### config.mk
export PLATFORM = asap7
export DESIGN_NAME = card_code_encoder
export DESIGN_NICKNAME = d
export VERILOG_FILES = /design/src/rtl/card_lock_pkg.sv /design/src/rtl/card_code_lfsr.sv /design/src/rtl/card_code_encoder.sv
export SDC_FILE = /design/constraint.sdc
export NUM_CORES = 1
export LEC_CHECK = 0
export ABC_AREA = 1
export BUFFER_PORTS_ARGS = -buffer_cell BUFx2_ASAP7_75t_R
export CORE_ASPECT_RATIO = 1.2
export CORE_MARGIN = 2
export CORE_UTILIZATION = 32
export CORNER = BC
export DETAILED_ROUTE_END_ITERATION = 7
export SLEW_MARGIN = 5
export SYNTH_ARGS = -nofsm -noshare
export SYNTH_HDL_FRONTEND = slang
export SYNTH_SLANG_ARGS = --single-unit
### constraint.sdc
# times in ps, capacitances in fF
create_clock -name clk -period 205 [get_ports clk]
set_input_delay 30.75 -clock clk [delete_from_list [all_inputs] [get_ports clk]]
set_output_delay 30.75 -clock clk [all_outputs]
set_load 1 [all_outputs]
### src/rtl/card_lock_pkg.sv
// Shared card-lock definitions: card types, desk ops, default reset code and the code LFSR.
package card_lock_pkg;

    localparam logic [1:0] GUEST       = 2'b00;
    localparam logic [1:0] MAID        = 2'b01;
    localparam logic [1:0] GUEST_RESET = 2'b10;
    localparam logic [1:0] MAID_RESET  = 2'b11;

    localparam logic [1:0] OP_ISSUE_GUEST = 2'd0;
    localparam logic [1:0] OP_ISSUE_MAID  = 2'd1;
    localparam logic [1:0] OP_GUEST_RESET = 2'd2;
    localparam logic [1:0] OP_MAID_RESET  = 2'd3;

    localparam logic [15:0] RESET_CODE_DEFAULT = 16'habcd;

    typedef enum logic {ST_IDLE, ST_PRESENT} enc_state_t;

    // Must match the lock's sequence exactly; a nonzero state never reaches zero.
    function automatic logic [15:0] lfsr_next(input logic [15:0] s);
        return {s[14:0], s[15] ^ s[4] ^ s[2] ^ s[1]};
    endfunction

endpackage

### src/rtl/card_code_lfsr.sv
// Per-class code sequence: EMPTY/LOADED flag plus last issued code.
// Updates on the cycle after load/advance/clear; clear has priority.
module card_code_lfsr
    import card_lock_pkg::*;
(
    input  logic        clk_i,
    input  logic        rst_i,
    input  logic        load_i,
    input  logic [15:0] seed_i,
    input  logic        advance_i,
    input  logic        clear_i,
    output logic        loaded_o,
    output logic [15:0] next_code_o
);

    logic        loaded_q;
    logic [15:0] last_code_q;

    always_ff @(posedge clk_i or posedge rst_i) begin
        if (rst_i) begin
            loaded_q    <= 1'b0;
            last_code_q <= 16'h0000;
        end else if (clear_i) begin
            loaded_q    <= 1'b0;
            last_code_q <= 16'h0000;
        end else if (load_i) begin
            loaded_q    <= 1'b1;
            last_code_q <= seed_i;
        end else if (advance_i) begin
            last_code_q <= lfsr_next(last_code_q);
        end
    end

    assign loaded_o    = loaded_q;
    assign next_code_o = lfsr_next(last_code_q);

endmodule

### src/rtl/card_code_encoder.sv
// Desk-command to card-image encoder; card presented 1 cycle after command acceptance.
// Holds the card until the writer takes it; no command is accepted meanwhile.
module card_code_encoder
    import card_lock_pkg::*;
#(
    parameter logic [15:0] RESET_CODE = RESET_CODE_DEFAULT,
    parameter int          CNT_W      = 8
) (
    input  logic             clk,
    input  logic             reset,
    input  logic             cmd_valid,
    output logic             cmd_ready,
    input  logic [1:0]       cmd_op,
    input  logic [15:0]      cmd_seed,
    output logic             card_valid,
    input  logic             card_ready,
    output logic [1:0]       card_type,
    output logic [15:0]      entry_code,
    output logic             cmd_error,
    output logic [CNT_W-1:0] guest_count,
    output logic [CNT_W-1:0] maid_count
);

    enc_state_t       state_q;
    logic             card_valid_q;
    logic [1:0]       card_type_q;
    logic [15:0]      entry_code_q;
    logic             cmd_error_q;
    logic [CNT_W-1:0] guest_count_q;
    logic [CNT_W-1:0] maid_count_q;

    logic        accept;
    logic        op_guest, op_maid, op_greset, op_mreset;
    logic        g_loaded, m_loaded, sel_loaded;
    logic [15:0] g_next, m_next, sel_next, issue_code;
    logic        seed_zero, reject;

    assign cmd_ready  = (state_q == ST_IDLE);
    assign accept     = cmd_valid && cmd_ready;
    assign op_guest   = (cmd_op == OP_ISSUE_GUEST);
    assign op_maid    = (cmd_op == OP_ISSUE_MAID);
    assign op_greset  = (cmd_op == OP_GUEST_RESET);
    assign op_mreset  = (cmd_op == OP_MAID_RESET);
    assign sel_loaded = op_maid ? m_loaded : g_loaded;
    assign sel_next   = op_maid ? m_next : g_next;
    assign seed_zero  = (cmd_seed == 16'h0000);
    // An empty class needs a nonzero seed, otherwise the LFSR would lock up at zero.
    assign reject     = (op_guest || op_maid) && !sel_loaded && seed_zero;
    assign issue_code = sel_loaded ? sel_next : cmd_seed;

    card_code_lfsr u_guest (
        .clk_i       (clk),
        .rst_i       (reset),
        .load_i      (accept && op_guest && !g_loaded && !seed_zero),
        .seed_i      (cmd_seed),
        .advance_i   (accept && op_guest && g_loaded),
        .clear_i     (accept && op_greset),
        .loaded_o    (g_loaded),
        .next_code_o (g_next)
    );

    card_code_lfsr u_maid (
        .clk_i       (clk),
        .rst_i       (reset),
        .load_i      (accept && op_maid && !m_loaded && !seed_zero),
        .seed_i      (cmd_seed),
        .advance_i   (accept && op_maid && m_loaded),
        .clear_i     (accept && (op_greset || op_mreset)),
        .loaded_o    (m_loaded),
        .next_code_o (m_next)
    );

    always_ff @(posedge clk or posedge reset) begin
        if (reset) begin
            state_q       <= ST_IDLE;
            card_valid_q  <= 1'b0;
            card_type_q   <= GUEST;
            entry_code_q  <= 16'h0000;
            cmd_error_q   <= 1'b0;
            guest_count_q <= '0;
            maid_count_q  <= '0;
        end else begin
            cmd_error_q <= 1'b0;
            case (state_q)
                ST_IDLE: begin
                    if (cmd_valid) begin
                        if (reject) begin
                            cmd_error_q <= 1'b1;
                        end else begin
                            state_q      <= ST_PRESENT;
                            card_valid_q <= 1'b1;
                            card_type_q  <= cmd_op;
                            entry_code_q <= (op_greset || op_mreset) ? RESET_CODE : issue_code;
                            if (op_greset) begin
                                guest_count_q <= '0;
                                maid_count_q  <= '0;
                            end
                            if (op_mreset) begin
                                maid_count_q <= '0;
                            end
                        end
                    end
                end
                ST_PRESENT: begin
                    if (card_ready) begin
                        state_q      <= ST_IDLE;
                        card_valid_q <= 1'b0;
                        if (card_type_q == GUEST && guest_count_q != '1) begin
                            guest_count_q <= CNT_W'(guest_count_q + 1'b1);
                        end
                        if (card_type_q == MAID && maid_count_q != '1) begin
                            maid_count_q <= CNT_W'(maid_count_q + 1'b1);
                        end
                    end
                end
                default: state_q <= ST_IDLE;
            endcase
        end
    end

    assign card_valid  = card_valid_q;
    assign card_type   = card_type_q;
    assign entry_code  = entry_code_q;
    assign cmd_error   = cmd_error_q;
    assign guest_count = guest_count_q;
    assign maid_count  = maid_count_q;

endmodule

# After elaboration in Yosys (flattened, before gate mapping)
# Index checks and enable logic that the tools add are counted.
[classes] n_bitwise=8 n_eq_ne=13 add_sub_neg=2 n_mux=37 reduce_logical=32
[ops] op="2-to-1 mux 16 bit" count=9
[ops] op="2-to-1 mux 8 bit" count=10
[ops] op="one-hot mux 8 bit (2 select lines)" count=2
[ops] op="adder 8 x 1 -> 8 bit, second input constant" count=2
[ops] op="zero test 16 bit" count=1
[ops] op="!= test 8 bit, second input constant" count=2
[ops] op="logical AND 1 bit" count=15
[ops] op="2-to-1 mux 1 bit" count=14
[ops] op="AND reduction 5 bit" count=2
[ops] op="!= test 2 x 1 -> 1 bit, second input constant" count=3
[ops] op="!= test 2 bit, second input constant" count=3
[ops] op="AND reduction 3 bit" count=2
[ops] op="nonzero test 3 bit" count=2
[ops] op="bitwise XOR 1 bit" count=6
[ops] op="== test 2 x 1 -> 1 bit, second input constant" count=2
[ops] op="== test 2 bit, second input constant" count=2
[ops] op="zero test 1 bit" count=4
[ops] op="zero test 2 bit" count=2
[ops] op="one-hot mux 1 bit (2 select lines)" count=2
[ops] op="nonzero test 2 bit" count=2
[ops] op="!= test 3 x 1 -> 1 bit, second input constant" count=1
[ops] op="logical OR 1 bit" count=2
[ops] op="inverter 1 bit" count=2
[word_totals] ff_bits=71 out_inout_bits=37 inputBits=22 word_cells=103

# Logic depth before layout (Yosys ltp)
# Gate-level depths: netlist of run 1.
[depth] ltp_word=8 ltp_mapped=11 depth_no_buf=9

# Modules after synthesis
# From an unflattened synthesis of run 1, not the netlist that was laid out.
[unflattened] hier_cells=590 area_unflattened_um2=75.204
[by_module_without_submodules] mod="card_code_encoder" instances=1 area_per_inst_um2=44.323 cells_per_inst=360 seq_area_each_um2=14.026
[by_module_without_submodules] mod="card_code_lfsr" instances=2 area_per_inst_um2=15.440 cells_per_inst=115 seq_area_each_um2=6.444

# Worst setup path after synthesis of run 1
# Ideal clock, no wire load.
[synth_timing] path_kind="register to register" startpoint="register maid_count_q[0], in the netlist maid_count[0]" endpoint="register maid_count_q[0], in the netlist maid_count[0]" required_ps=190.0 arrival_time_ps=192.7 setup_slack_ps=-2.7 setup_ps=15.0 stages_incl_launch_ff=9 period_less_slack_ps=207.7 path_buffers=0 cell_sequence="DFFASRHQNx1 > NOR2x1 > NAND2x1 > NOR2x1 > NAND2x1 > NOR2x1 > OAI21x1 > AOI21x1 > NOR2x1"
[synth_between] elab_chain_cells=4 word_cells_on_any_way=8 classes_between="add/sub (1); eq/ne (2); mux (3); reduce/logical (2)"
[synth_rtl] item="start: declaration" line="card_code_encoder.sv:30" rtl="logic [CNT_W-1:0] maid_count_q;"
[synth_rtl] item="start signal: assignment" line="card_code_encoder.sv:112" rtl="maid_count_q <= CNT_W'(maid_count_q + 1'b1);"
[synth_rtl] item="adder 8 x 1 -> 8 bit or != test 8 bit (tied branches)" line="card_code_encoder.sv:112, card_code_encoder.sv:111"
[synth_rtl] item="2-to-1 mux 8 bit or logical AND 1 bit (tied branches)" line="card_code_encoder.sv:111" rtl="if (card_type_q == MAID && maid_count_q != '1) begin"
[synth_rtl] item="2-to-1 mux 8 bit or != test 2 x 1 -> 1 bit (tied branches)"
[synth_rtl] item="one-hot mux 8 bit (2 select lines) or AND reduction 5 bit (tied branches)"
# Parallel ways exist; a longest one is shown, timed or not. The select of a mux whose other input is x is not followed.
# A chain may end at the register's enable or synchronous reset.

# Worst setup path after layout of run 1
[layout_timing] startpoint="register guest_count_q[1], in the netlist guest_count[1]" endpoint="register guest_count_q[6], in the netlist guest_count[6]"
[layout_between] elab_chain_cells=4 word_cells_on_any_way=8 classes_between="add/sub (1); eq/ne (2); mux (3); reduce/logical (2)"
[layout_rtl] item="start: declaration" line="card_code_encoder.sv:29" rtl="logic [CNT_W-1:0] guest_count_q;"
[layout_rtl] item="start signal: assignment" line="card_code_encoder.sv:109" rtl="guest_count_q <= CNT_W'(guest_count_q + 1'b1);"
[layout_rtl] item="adder 8 x 1 -> 8 bit or != test 8 bit (tied branches)" line="card_code_encoder.sv:109, card_code_encoder.sv:108"
[layout_rtl] item="2-to-1 mux 8 bit or logical AND 1 bit (tied branches)" line="card_code_encoder.sv:108" rtl="if (card_type_q == GUEST && guest_count_q != '1) begin"
[layout_rtl] item="2-to-1 mux 8 bit or != test 2 x 1 -> 1 bit (tied branches)"
[layout_rtl] item="one-hot mux 8 bit (2 select lines) or AND reduction 5 bit (tied branches)"
# Parallel ways exist; a longest one is shown, timed or not. The select of a mux whose other input is x is not followed.

==> out/metrics.csv, run 1 <==
stage,metric,value,unit
timing,period_minus_slack,192.0,ps
routing,antenna_left,0,
pwr,p_total,2.663,mW
timing,skew,3.110,ps
cells_and_area,layout_commonest_cell,INVx1,
timing,grt_setup_unrepaired,false,
worst_setup_path,crit_fanout,8,
worst_setup_path,required,238,ps
routing,drc,0,
routing,drt_wl_total,1623,µm
worst_setup_path,crit_type,reg2reg,
cts,clock_sinks,71,
cts,cts_buffer_depth,2,
cts,cts-root-buf,BUFx4,
floorplanning,chipHeight,20.68,µm
cells_and_area,drive_gt1_frac,0.2430,
cells_and_area,layout.cells.non_filler,871,
timing,hold_violations,0,
routing,vias,5315,
global_route,grt_pass1_vias,4955,
hold_path,min-delay-path-class,in2reg,
cts,clk_latency,48,ps
global_route,grt_start_max_net_pins,38,
cells_and_area,syn_to_final_growth,20.07,%
synth,netlist_area,74.23,µm²
worst_setup_path,crit_path_frequent_cell,NOR2x1,
placed_design,gp_congestion,0.5510,
synth,yosysSeqAreaShare,0.3626,
cells_and_area,final_cell_mix,"98 x INVx1, 83 x NOR2x1, 81 x OAI21x1, 71 x DFFASRHQNx1, 71 x TIEHIx1",
worst_setup_path,cp.arrival,225,ps
routing,viasPerCell,6.102,
cts,clkTransAtPathRegs,17,ps
cells_and_area,final_util,0.3915,
global_route,grt.total_usage,0.05430,
cts,h-tree-depth,3,
cells_and_area,fin_area,89.13,µm²
timing,setup_viol,0,
floorplanning,start_util,0.3260,
floorplanning,io_pins,59,
timing,max_clock_freq,5.208,GHz
placed_design,hpwl,1287,µm
run_status,run_status,finished clean,
synth,synth_warnings,1,
synth,synth-seq-cells,71,
timing,final_max_slew_viol_count,0,
global_route,overflow,0,
floorplanning,coreArea,227.7,µm²
worst_setup_path,cp-start-kind,register,
synth,syn_area_per_cell,0.1260,µm²
worst_setup_path,slowest_delay,52,ps
placed_design,port-buffer-count,58,
worst_setup_path,path_cells,NOR2x1 > NAND2x1 > NOR2x1 > NAND3x1 > AOI21x1 > BUFx3 > NOR3x1 > NOR2x1,
timing,worst-slew-pin-transition,66.64,ps
synth,syn-instance-count,589,
cells_and_area,diodes,0,
global_route,grt_pass1_wl,2615,µm
placed_design,dpl_cell_area,87.14,µm²
routing,wl_per_cell,1.863,µm
routing,first_pass_iters,3,
cts,cts_tree,built,
timing,relSlewSlack,0.7918,
floorplanning,rows,61,
cells_and_area,fin_nets,766,
floorplanning,die_area,370.3,µm²
placed_design,dp.cells,853,
pwr,power.density,29880,nW/µm²
synth,ys_types,25,
worst_setup_path,endpoint_kind,register,
cts,cts-buffers-inserted,9,
pwr,p_leak,42.76,nW
pwr,ir_drop,5.385,mV
timing,finalCritPeriodShare,0.9367,
cts,cts_resized,0,
floorplanning,die_w,17.90,µm
worst_setup_path,cp_slowest_cell,DFFASRHQNx1,
routing,drtIter0Drc,78,
flow_run,drv_cap,0,
[worst max-delay path: cells and delay by family, from the launching register on]
kind                   cells  cell delay [ps]
and+or+nand+nor            6               84
DFF                        1               52
buffers and inverters      1               25
AOI/OAI and AO/OA          1               13
[area by class of cell]
class,count,area (µm²)
Fill cell,1198,138.6
Tap cell,122,3.558
Sequential cell,71,26.91
Multi-Input combinational cell,381,39.98
Timing Repair Buffer,105,9.010
Inverter,105,4.724
Tie cell,71,3.106
Clock inverter,2,0.1458
Clock buffer,14,1.691
[final timing paths]
check | cells past startpoint | slack (ps) | startpoint | to
min in group asynchronous | 3 | 5 | reset | guest_count[6]
setup reg to reg | 8 | 13 | guest_count[1] | guest_count[6]
hold reg to reg | 3 | 48 | u_guest.last_code_q[8] | u_guest.last_code_q[8]
hold / removal | 3 | 3 | card_ready | state_q
max in group asynchronous | 4 | 146 | reset | u_guest.last_code_q[10]
setup / recovery | 8 | 13 | guest_count[1] | guest_count[6]
[layer usage]
| metal | wire, µm | up-vias | track usage |
|---|---|---|---|
| M3 | 803 | 220 | 0.1087 |
| M1 | - | 2099 | - |
| M6 | 0 | 0 | 0 |
| M4 | 115 | 40 | 0.01669 |
| M2 | 659 | 2956 | 0.1234 |
| M5 | 44 | 0 | 0.01557 |
| M7 | 0 | - | 0 |
[Yosys cell counts]
library cell	n	area share
AND2x2	36	0.042
AND3x1	13	0.015
AO21x1	48	0.057
AOI211x1	6	0.014
AOI21x1	41	0.064
AOI22x1	1	0.0020
BUFx2	20	0.020
BUFx3	5	0.0059
BUFx4	1	0.0014
BUFx4f	3	0.0047
BUFx6f	2	0.0039
DFFASRHQNx1	71	0.36
INVx1	99	0.058
INVx2	5	0.0039
INVx4	1	0.0012
NAND2x1	32	0.038
NAND2x2	3	0.0059
NAND3x1	6	0.013
NOR2x1	83	0.098
NOR2x2	1	0.0020
NOR3x1	17	0.037
OA21x2	7	0.0096
OAI21x1	81	0.13
TIEHIx1	1	0.00059
XOR2x2	6	0.013
[through the flow]
stage | hold slack (ps) | TNS [ps] | setup WS (ps)
final | 2.860 | 0 | 12.98
after global routing | 0.8338 | 0 | 5.122
after CTS | 0.7579 | 0 | 13.14
after detailed placement | 43.30 | -0.01478 | -0.01478
after global placement | 43.04 | 0 | 3.111
after floorplan | 26.94 | 0 | 2.236
[cell families (layout without fill, tap and decap cells)]
logic type      after synthesis  count (layout)  synth area share
xor+xnor                      6               6           0.01296
buf+inv                     136             226           0.09900
other cells                   1              71         0.0005893
simple gates                191             191            0.2508
compound gates              184             184            0.2740
flops                        71              71            0.3626
[repair_timing]
item,in CTS,in global routing
hold endpoints to repair,14,0
hold buffers,2,0
setup buffers,0,0
[power breakdown]
| part | switching, mW | internal [mW] | total [mW] |
|---|---|---|---|
| Combinational | 0.823 | 0.593 | 1.42 |
| Sequential | 0.131 | 0.725 | 0.857 |
| Clock | 0.188 | 0.203 | 0.390 |
[registers in the layout, indices dropped and copies added, names as in the netlist]
name / flops
u_maid.last_code_q: 16
u_maid.loaded_o: 1
u_guest.last_code_q: 16
cmd_error: 1
maid_count: 8
guest_count: 8
card_type: 2
card_valid: 1
entry_code: 16
u_guest.loaded_o: 1
state_q: 1
(Power assumes the default switching activity.)
==> run 2, diff against run 1 <==
CORE_UTILIZATION = 54   (was 32)
PLACE_DENSITY = 0.79   (was default)
==> run 2 against run 1 <==
Global-route usage grew 2.1 points. Combinational power is essentially flat. Critical path type unchanged. Sequential power is essentially flat. Via count grew 1.1%. Hold slack lost 0.21 ps. Critical path depth grew 1. Cell count shrank 4.4%. Clock skew shrank 0.44 ps. Utilization grew 27 points. Sequential cell count is the same. Clock power grew 2%.
==> out/metrics.csv, run 2 (same netlist as run 1, synthesis figures left out) <==
stage,metric,value,unit,change
run_status,run_status,finished clean,,
worst_setup_path,cp_slowest_cell,DFFASRHQNx1,,
floorplanning,io_pins,59,,unchanged
cells_and_area,syn_to_final_growth,17.82,%,
timing,finalCritPeriodShare,0.9681,,+0.03145
cells_and_area,fin_nets,758,,-1.0%
global_route,overflow,0,,unchanged
cells_and_area,layout_commonest_cell,INVx1,,
placed_design,gp_congestion,0.5983,,+8.6%
worst_setup_path,path_delay_family,simple AND/OR/NAND/NOR gates,,
timing,relSlewSlack,0.7210,,-0.07071
worst_setup_path,r2r-end,maid_count[1],,
timing,skew,2.674,ps,-0.4360 ps
global_route,grt_pass1_wl,2476,µm,-5.3%
global_route,grt.total_usage,0.07506,,+0.02075
timing,period_minus_slack,198.5,ps,+6.447 ps
cts,cts-root-buf,BUFx4,,
worst_setup_path,path_buf_inv,2,,+1
timing,final_max_slew_viol_count,0,,unchanged
floorplanning,die_area,247.6,µm²,-33%
timing,finalWorstSetupSlack,6.534,ps,-6.447 ps
worst_setup_path,crit_cells,9,,+1
pwr,p_total,2.658,mW,-0.19%
worst_setup_path,critical_path.endpoint,maid_count[1],,
cts,clock_sinks,71,,unchanged
routing,vias,5374,,+1.1%
worst_setup_path,path_cells,NOR2x1 > NAND2x2 > NOR2x1 > BUFx3 > NAND3x1 > AOI21x1 > BUFx3 > NOR3x1 > NOR2x1,,
pwr,power.density,30400,nW/µm²,+1.7%
routing,drtIter0Drc,83,,+6.4%
cells_and_area,final_util,0.6619,,+0.2704
routing,drc,0,,unchanged
routing,drt_wl_total,1504,µm,-7.3%
floorplanning,chipHeight,16.84,µm,-19%
worst_setup_path,crit_fanout,8,,unchanged
placed_design,port-buffer-count,58,,unchanged
cells_and_area,fill_cells,710,,-41%
worst_setup_path,crit_type,reg2reg,,
global_route,grt_pass1_vias,5183,,+4.6%
cells_and_area,diodes,0,,unchanged
cells_and_area,fin_area,87.45,µm²,-1.9%
cells_and_area,drive_gt1_frac,0.2348,,-0.008173
flow_run,drv_cap,0,,unchanged
timing,setup_viol,0,,unchanged
cts,clk_latency,47,ps,about the same
cells_and_area,layout.cells.non_filler,833,,-4.4%
routing,wl_per_cell,1.806,µm,-3.1%
worst_setup_path,cp-start-kind,register,,
timing,worst-slew-pin-transition,89.27,ps,+22.63 ps
cts,h-tree-depth,3,,unchanged
cts,cts-buffers-inserted,9,,unchanged
worst_setup_path,cp.arrival,232,ps,+6 ps
placed_design,dp.cells,813,,-4.7%
cts,cts_buffer_depth,2,,unchanged
cts,cts_resized,0,,unchanged
worst_setup_path,required,238,ps,about the same
timing,hold_violations,0,,unchanged
cts,cts_tree,built,,
cells_and_area,final_cell_mix,"98 x INVx1, 83 x NOR2x1, 81 x OAI21x1, 71 x DFFASRHQNx1, 71 x TIEHIx1",,
floorplanning,coreArea,132.1,µm²,-42%
worst_setup_path,endpoint_kind,register,,
floorplanning,rows,46,,-25%
worst_setup_path,crit_path_frequent_cell,NOR2x1,,
placed_design,pre_cts_ws,-2.849,ps,-2.835 ps
global_route,grt_start_max_net_pins,33,,-13%
routing,first_pass_iters,4,,+1
timing,grt_setup_unrepaired,false,,
pwr,p_leak,42.00,nW,-1.8%
worst_setup_path,ff2ff_path_depth,9,,+1
placed_design,dpl_cell_area,85.22,µm²,-2.2%
routing,viasPerCell,6.451,,+5.7%
hold_path,min-delay-path-class,in2reg,,
worst_setup_path,slowest_delay,51,ps,about the same
routing,antenna_left,0,,unchanged
pwr,ir_drop,12.96,mV,+140%
placed_design,hpwl,1177,µm,-8.5%
worst_setup_path,critPathLaunch,maid_count[3],,
timing,max_clock_freq,5.039,GHz,-3.2%
cts,clkTransAtPathRegs,18,ps,about the same
floorplanning,start_util,0.5618,,+0.2358
worst_setup_path,r2r_slack,7,ps,-6 ps
floorplanning,die_w,14.70,µm,-18%
worst_setup_path,r2r-start,maid_count[3],,
## run 2: cell types whose count changed in the layout (fill, tap and decap cells not counted)
cell	delta
INVx4	+1
BUFx3	-7
INVx3	+1
BUFx6f	-2
BUFx12	+2
BUFx8	-3
## run 2: worst min path at each step
stage,start,to,slack [ps],depth (start not counted)
floorplan,cmd_valid,u_guest.loaded_o,27,1
global placement,reset,guest_count[0],40,2
detailed placement,reset,guest_count[0],40,2
CTS,card_ready,state_q,1,3
global route,card_ready,state_q,2,3
finish,card_ready,state_q,3,3
## run 2: worst register-to-register path: cells and delay by family, from the launching register on
kind            cells  stage delay, ps
simple gates        6              83
flops               1              51
buf+inv             2              41
compound gates      1              10
## run 2: through the flow
stage          TNS, ps  hold WS (ps)
6_report             0         2.649
5_1_grt              0         2.171
4_1_cts              0         1.347
3_5_place_dp    -4.089         40.26
3_3_place_gp         0         40.28
2_1_floorplan        0         26.94
## run 2: area by class of cell
type | count | area (µm²) | area share
Timing Repair Buffer | 97 | 8.179 | 0.09353
Tie cell | 71 | 3.106 | 0.03551
Multi-Input combinational cell | 381 | 39.98 | 0.4572
Tap cell | 92 | 2.683 | 0.03068
Clock buffer | 12 | 1.560 | 0.01784
Clock inverter | 4 | 0.3062 | 0.003501
Sequential cell | 71 | 26.91 | 0.3078
Inverter | 105 | 4.724 | 0.05402
## run 2: routing by layer
| metal | track usage | up-vias | wire length (µm) |
|---|---|---|---|
| M1 | - | 2083 | - |
| M2 | 0.1678 | 2929 | 525 |
| M3 | 0.1591 | 312 | 797 |
| M4 | 0.01476 | 50 | 140 |
| M5 | 0.02071 | 0 | 41 |
| M6 | 0 | 0 | 0 |
| M7 | 0 | - | 0 |
## run 2: timing repair
action,in CTS,in global routing
pin swaps,1,1
setup buffers,0,1
endpoints found under the hold margin,11,0
endpoints found under the setup margin,3,8
hold buffers,3,0
cloned,0,0
## run 2: where the power goes
part           internal (mW)  switching [mW]  leakage [nW]  total, mW
combinational          0.582           0.819          32.5       1.40
clock                  0.202           0.196          1.51      0.398
sequential             0.725           0.135          7.98      0.859
==> run 3, diff against run 2 <==
RECOVER_POWER = 50   (was default)
==> run 3 against run 2 <==
Worst setup slack got worse by 0.30 ps. Sequential cell count unchanged. Cell count unchanged. Routed wire length increased by 0.27%. Non-clock buffer count unchanged.
==> out/metrics.csv, run 3 (same netlist as run 1, synthesis figures left out) <==
stage,metric,value,unit,change
run_status,run_status,finished clean,,
pwr,combinationalPowerShare,0.527,,about the same
cts,clk_latency,47,ps,about the same
global_route,grt_start_max_net_pins,33,,unchanged
cts,cts-root-buf,BUFx4,,
worst_setup_path,r2r_slack,6,ps,about the same
pwr,p_seq_frac,0.323,,about the same
cts,cts_resized,0,,unchanged
floorplanning,rows,46,,unchanged
flow_run,drv_cap,0,,unchanged
floorplanning,die_area,247.6,µm²,unchanged
floorplanning,die_w,14.70,µm,unchanged
floorplanning,chipHeight,16.84,µm,unchanged
timing,fin_setup_tns,0,ps,unchanged
pwr,switching_share,0.4326,,about the same
routing,antenna_left,0,,unchanged
global_route,grt_pass1_wl,2476,µm,unchanged
worst_setup_path,critPathLaunch,maid_count[3],,
cts,cts-buffers-inserted,9,,unchanged
worst_setup_path,crit_type,reg2reg,,
routing,drtIter0Drc,93,,+12%
global_route,grt_pass1_vias,5183,,unchanged
hold_path,hold-path-endpoint,state_q,,
cells_and_area,diodes,0,,unchanged
cells_and_area,fin_nets,758,,unchanged
global_route,overflow,0,,unchanged
hold_path,min-delay-path-class,in2reg,,
cts,cts_buffer_depth,2,,unchanged
worst_setup_path,required,238,ps,about the same
timing,max_clock_freq,5.031,GHz,-0.15%
pwr,ir_drop,12.94,mV,-0.17%
timing,grt_setup_unrepaired,false,,
timing,relSlewSlack,0.6250,,-0.09605
timing,period_minus_slack,198.8,ps,+0.3024 ps
placed_design,port-buffer-count,58,,unchanged
floorplanning,start_util,0.5618,,unchanged
routing,drc,0,,unchanged
timing,hold_violations,0,,unchanged
global_route,grt.total_usage,0.07506,,unchanged
pwr,clockPowerShare,0.150,,about the same
cells_and_area,final_util,0.6616,,about the same
routing,drt_wl_total,1508,µm,+0.27%
floorplanning,io_pins,59,,unchanged
cells_and_area,syn_to_final_growth,17.76,%,about the same
pwr,p_sw,1.150,mW,about the same
cts,h-tree-depth,3,,unchanged
cells_and_area,fill_cells,712,,+0.28%
cells_and_area,drive_gt1_frac,0.2335,,-0.001350
routing,vias,5385,,+0.20%
timing,skew,2.853,ps,+0.1792 ps
cts,cts_tree,built,,
timing,final_max_slew_viol_count,0,,unchanged
timing,finalCritPeriodShare,0.9696,,+0.001475
placed_design,gp_congestion,0.5983,,unchanged
routing,wl_per_cell,1.810,µm,+0.27%
worst_setup_path,ff2ff_path_depth,9,,unchanged
worst_setup_path,cp-start-kind,register,,
worst_setup_path,endpoint_kind,register,,
timing,worst-slew-pin-transition,120.0,ps,+30.74 ps
worst_setup_path,crit_fanout,8,,unchanged
routing,first_pass_iters,4,,unchanged
cells_and_area,layout_commonest_cell,INVx1,,
hold_path,hold_start,card_ready,,
worst_setup_path,r2r-end,maid_count[1],,
hold_path,min_path_cells,3,,unchanged
cells_and_area,final_cell_mix,"99 x INVx1, 83 x NOR2x1, 81 x OAI21x1, 71 x DFFASRHQNx1, 71 x TIEHIx1",,
routing,viasPerCell,6.465,,+0.20%
cts,clkTransAtPathRegs,18,ps,about the same
pwr,intPower,1.509,mW,about the same
pwr,power.density,30420,nW/µm²,about the same
pwr,p_leak,41.94,nW,-0.14%
cts,clock_sinks,71,,unchanged
timing,setup_viol,0,,unchanged
worst_setup_path,cp.arrival,232,ps,about the same
placed_design,hpwl,1177,µm,unchanged
worst_setup_path,r2r-start,maid_count[3],,
floorplanning,coreArea,132.1,µm²,unchanged
## run 3: changes by cell type in the layout (fill, tap and decap cells not counted)
cell   change
INVx2      -1
INVx1      +1
BUFx3      -2
BUFx2      +2
## run 3: stage by stage
stage          cell area (µm²)  total power [mW]  setup WS, ps  hold slack [ps]  std cells
2_1_floorplan            77.35             1.997         2.236            26.94        659
4_1_cts                  87.31             2.667        0.3345            1.347        832
6_report                 87.41             2.659         6.232            2.803        833
3_5_place_dp             85.22             2.272        -2.849            40.26        813
3_3_place_gp             85.22             2.251        0.2197            40.28        813
5_1_grt                  87.41             2.759         2.260            2.171        833
## run 3: power by group through the flow
| stage | registers, mW | clock network [mW] | logic [mW] |
|---|---|---|---|
| after CTS | 0.860 | 0.402 | 1.40 |
| after detailed placement | 0.874 | 0 | 1.40 |
| final | 0.860 | 0.399 | 1.40 |
| after global placement | 0.869 | 0 | 1.38 |
| after floorplan | 0.863 | 0 | 1.13 |
| after global routing | 0.870 | 0.418 | 1.47 |
## run 3: cell type report
type                       instances  area, µm²  share of cell area
clock inverter                     4     0.3062            0.003503
inverter                         105      4.709             0.05388
clock buffer                      12      1.560             0.01785
timing repair buffer              97      8.150             0.09324
multi-input combinational        381      39.98              0.4574
tap                               92      2.683             0.03069
sequential                        71      26.91              0.3079
tie                               71      3.106             0.03553
## run 3: worst max path at each step
stage,slack (ps),endpoint
6_report,6,maid_count[1]
5_1_grt,2,maid_count[2]
4_1_cts,0.3,maid_count[0]
3_5_place_dp,-3,entry_code[0]
3_3_place_gp,0.2,entry_code[0]
2_1_floorplan,2,maid_count[0]
## run 3: what timing repair did
| item | 4_1_cts | 5_1_grt |
|---|---|---|
| setup buffers | 0 | 1 |
| setup endpoints to repair | 3 | 8 |
| pin swaps | 1 | 1 |
| hold endpoints to repair | 11 | 0 |
| hold buffers | 3 | 0 |
## run 3: metal layers
layer / wire [µm] / GRT usage
M2: 531 / 0.1678
M3: 794 / 0.1591
M4: 140 / 0.01476
M5: 42 / 0.02071
M6: 0 / 0
M7: 0 / 0
## run 3: critical path: stages, from the launching register on
cell and delay (ps):
DFFASRHQNx1 51, NOR2x1 21, NAND2x2 14, NOR2x1 14
BUFx3 17, NAND3x1 8, AOI21x1 10, BUFx3 23
NOR3x1 15, NOR2x1 8
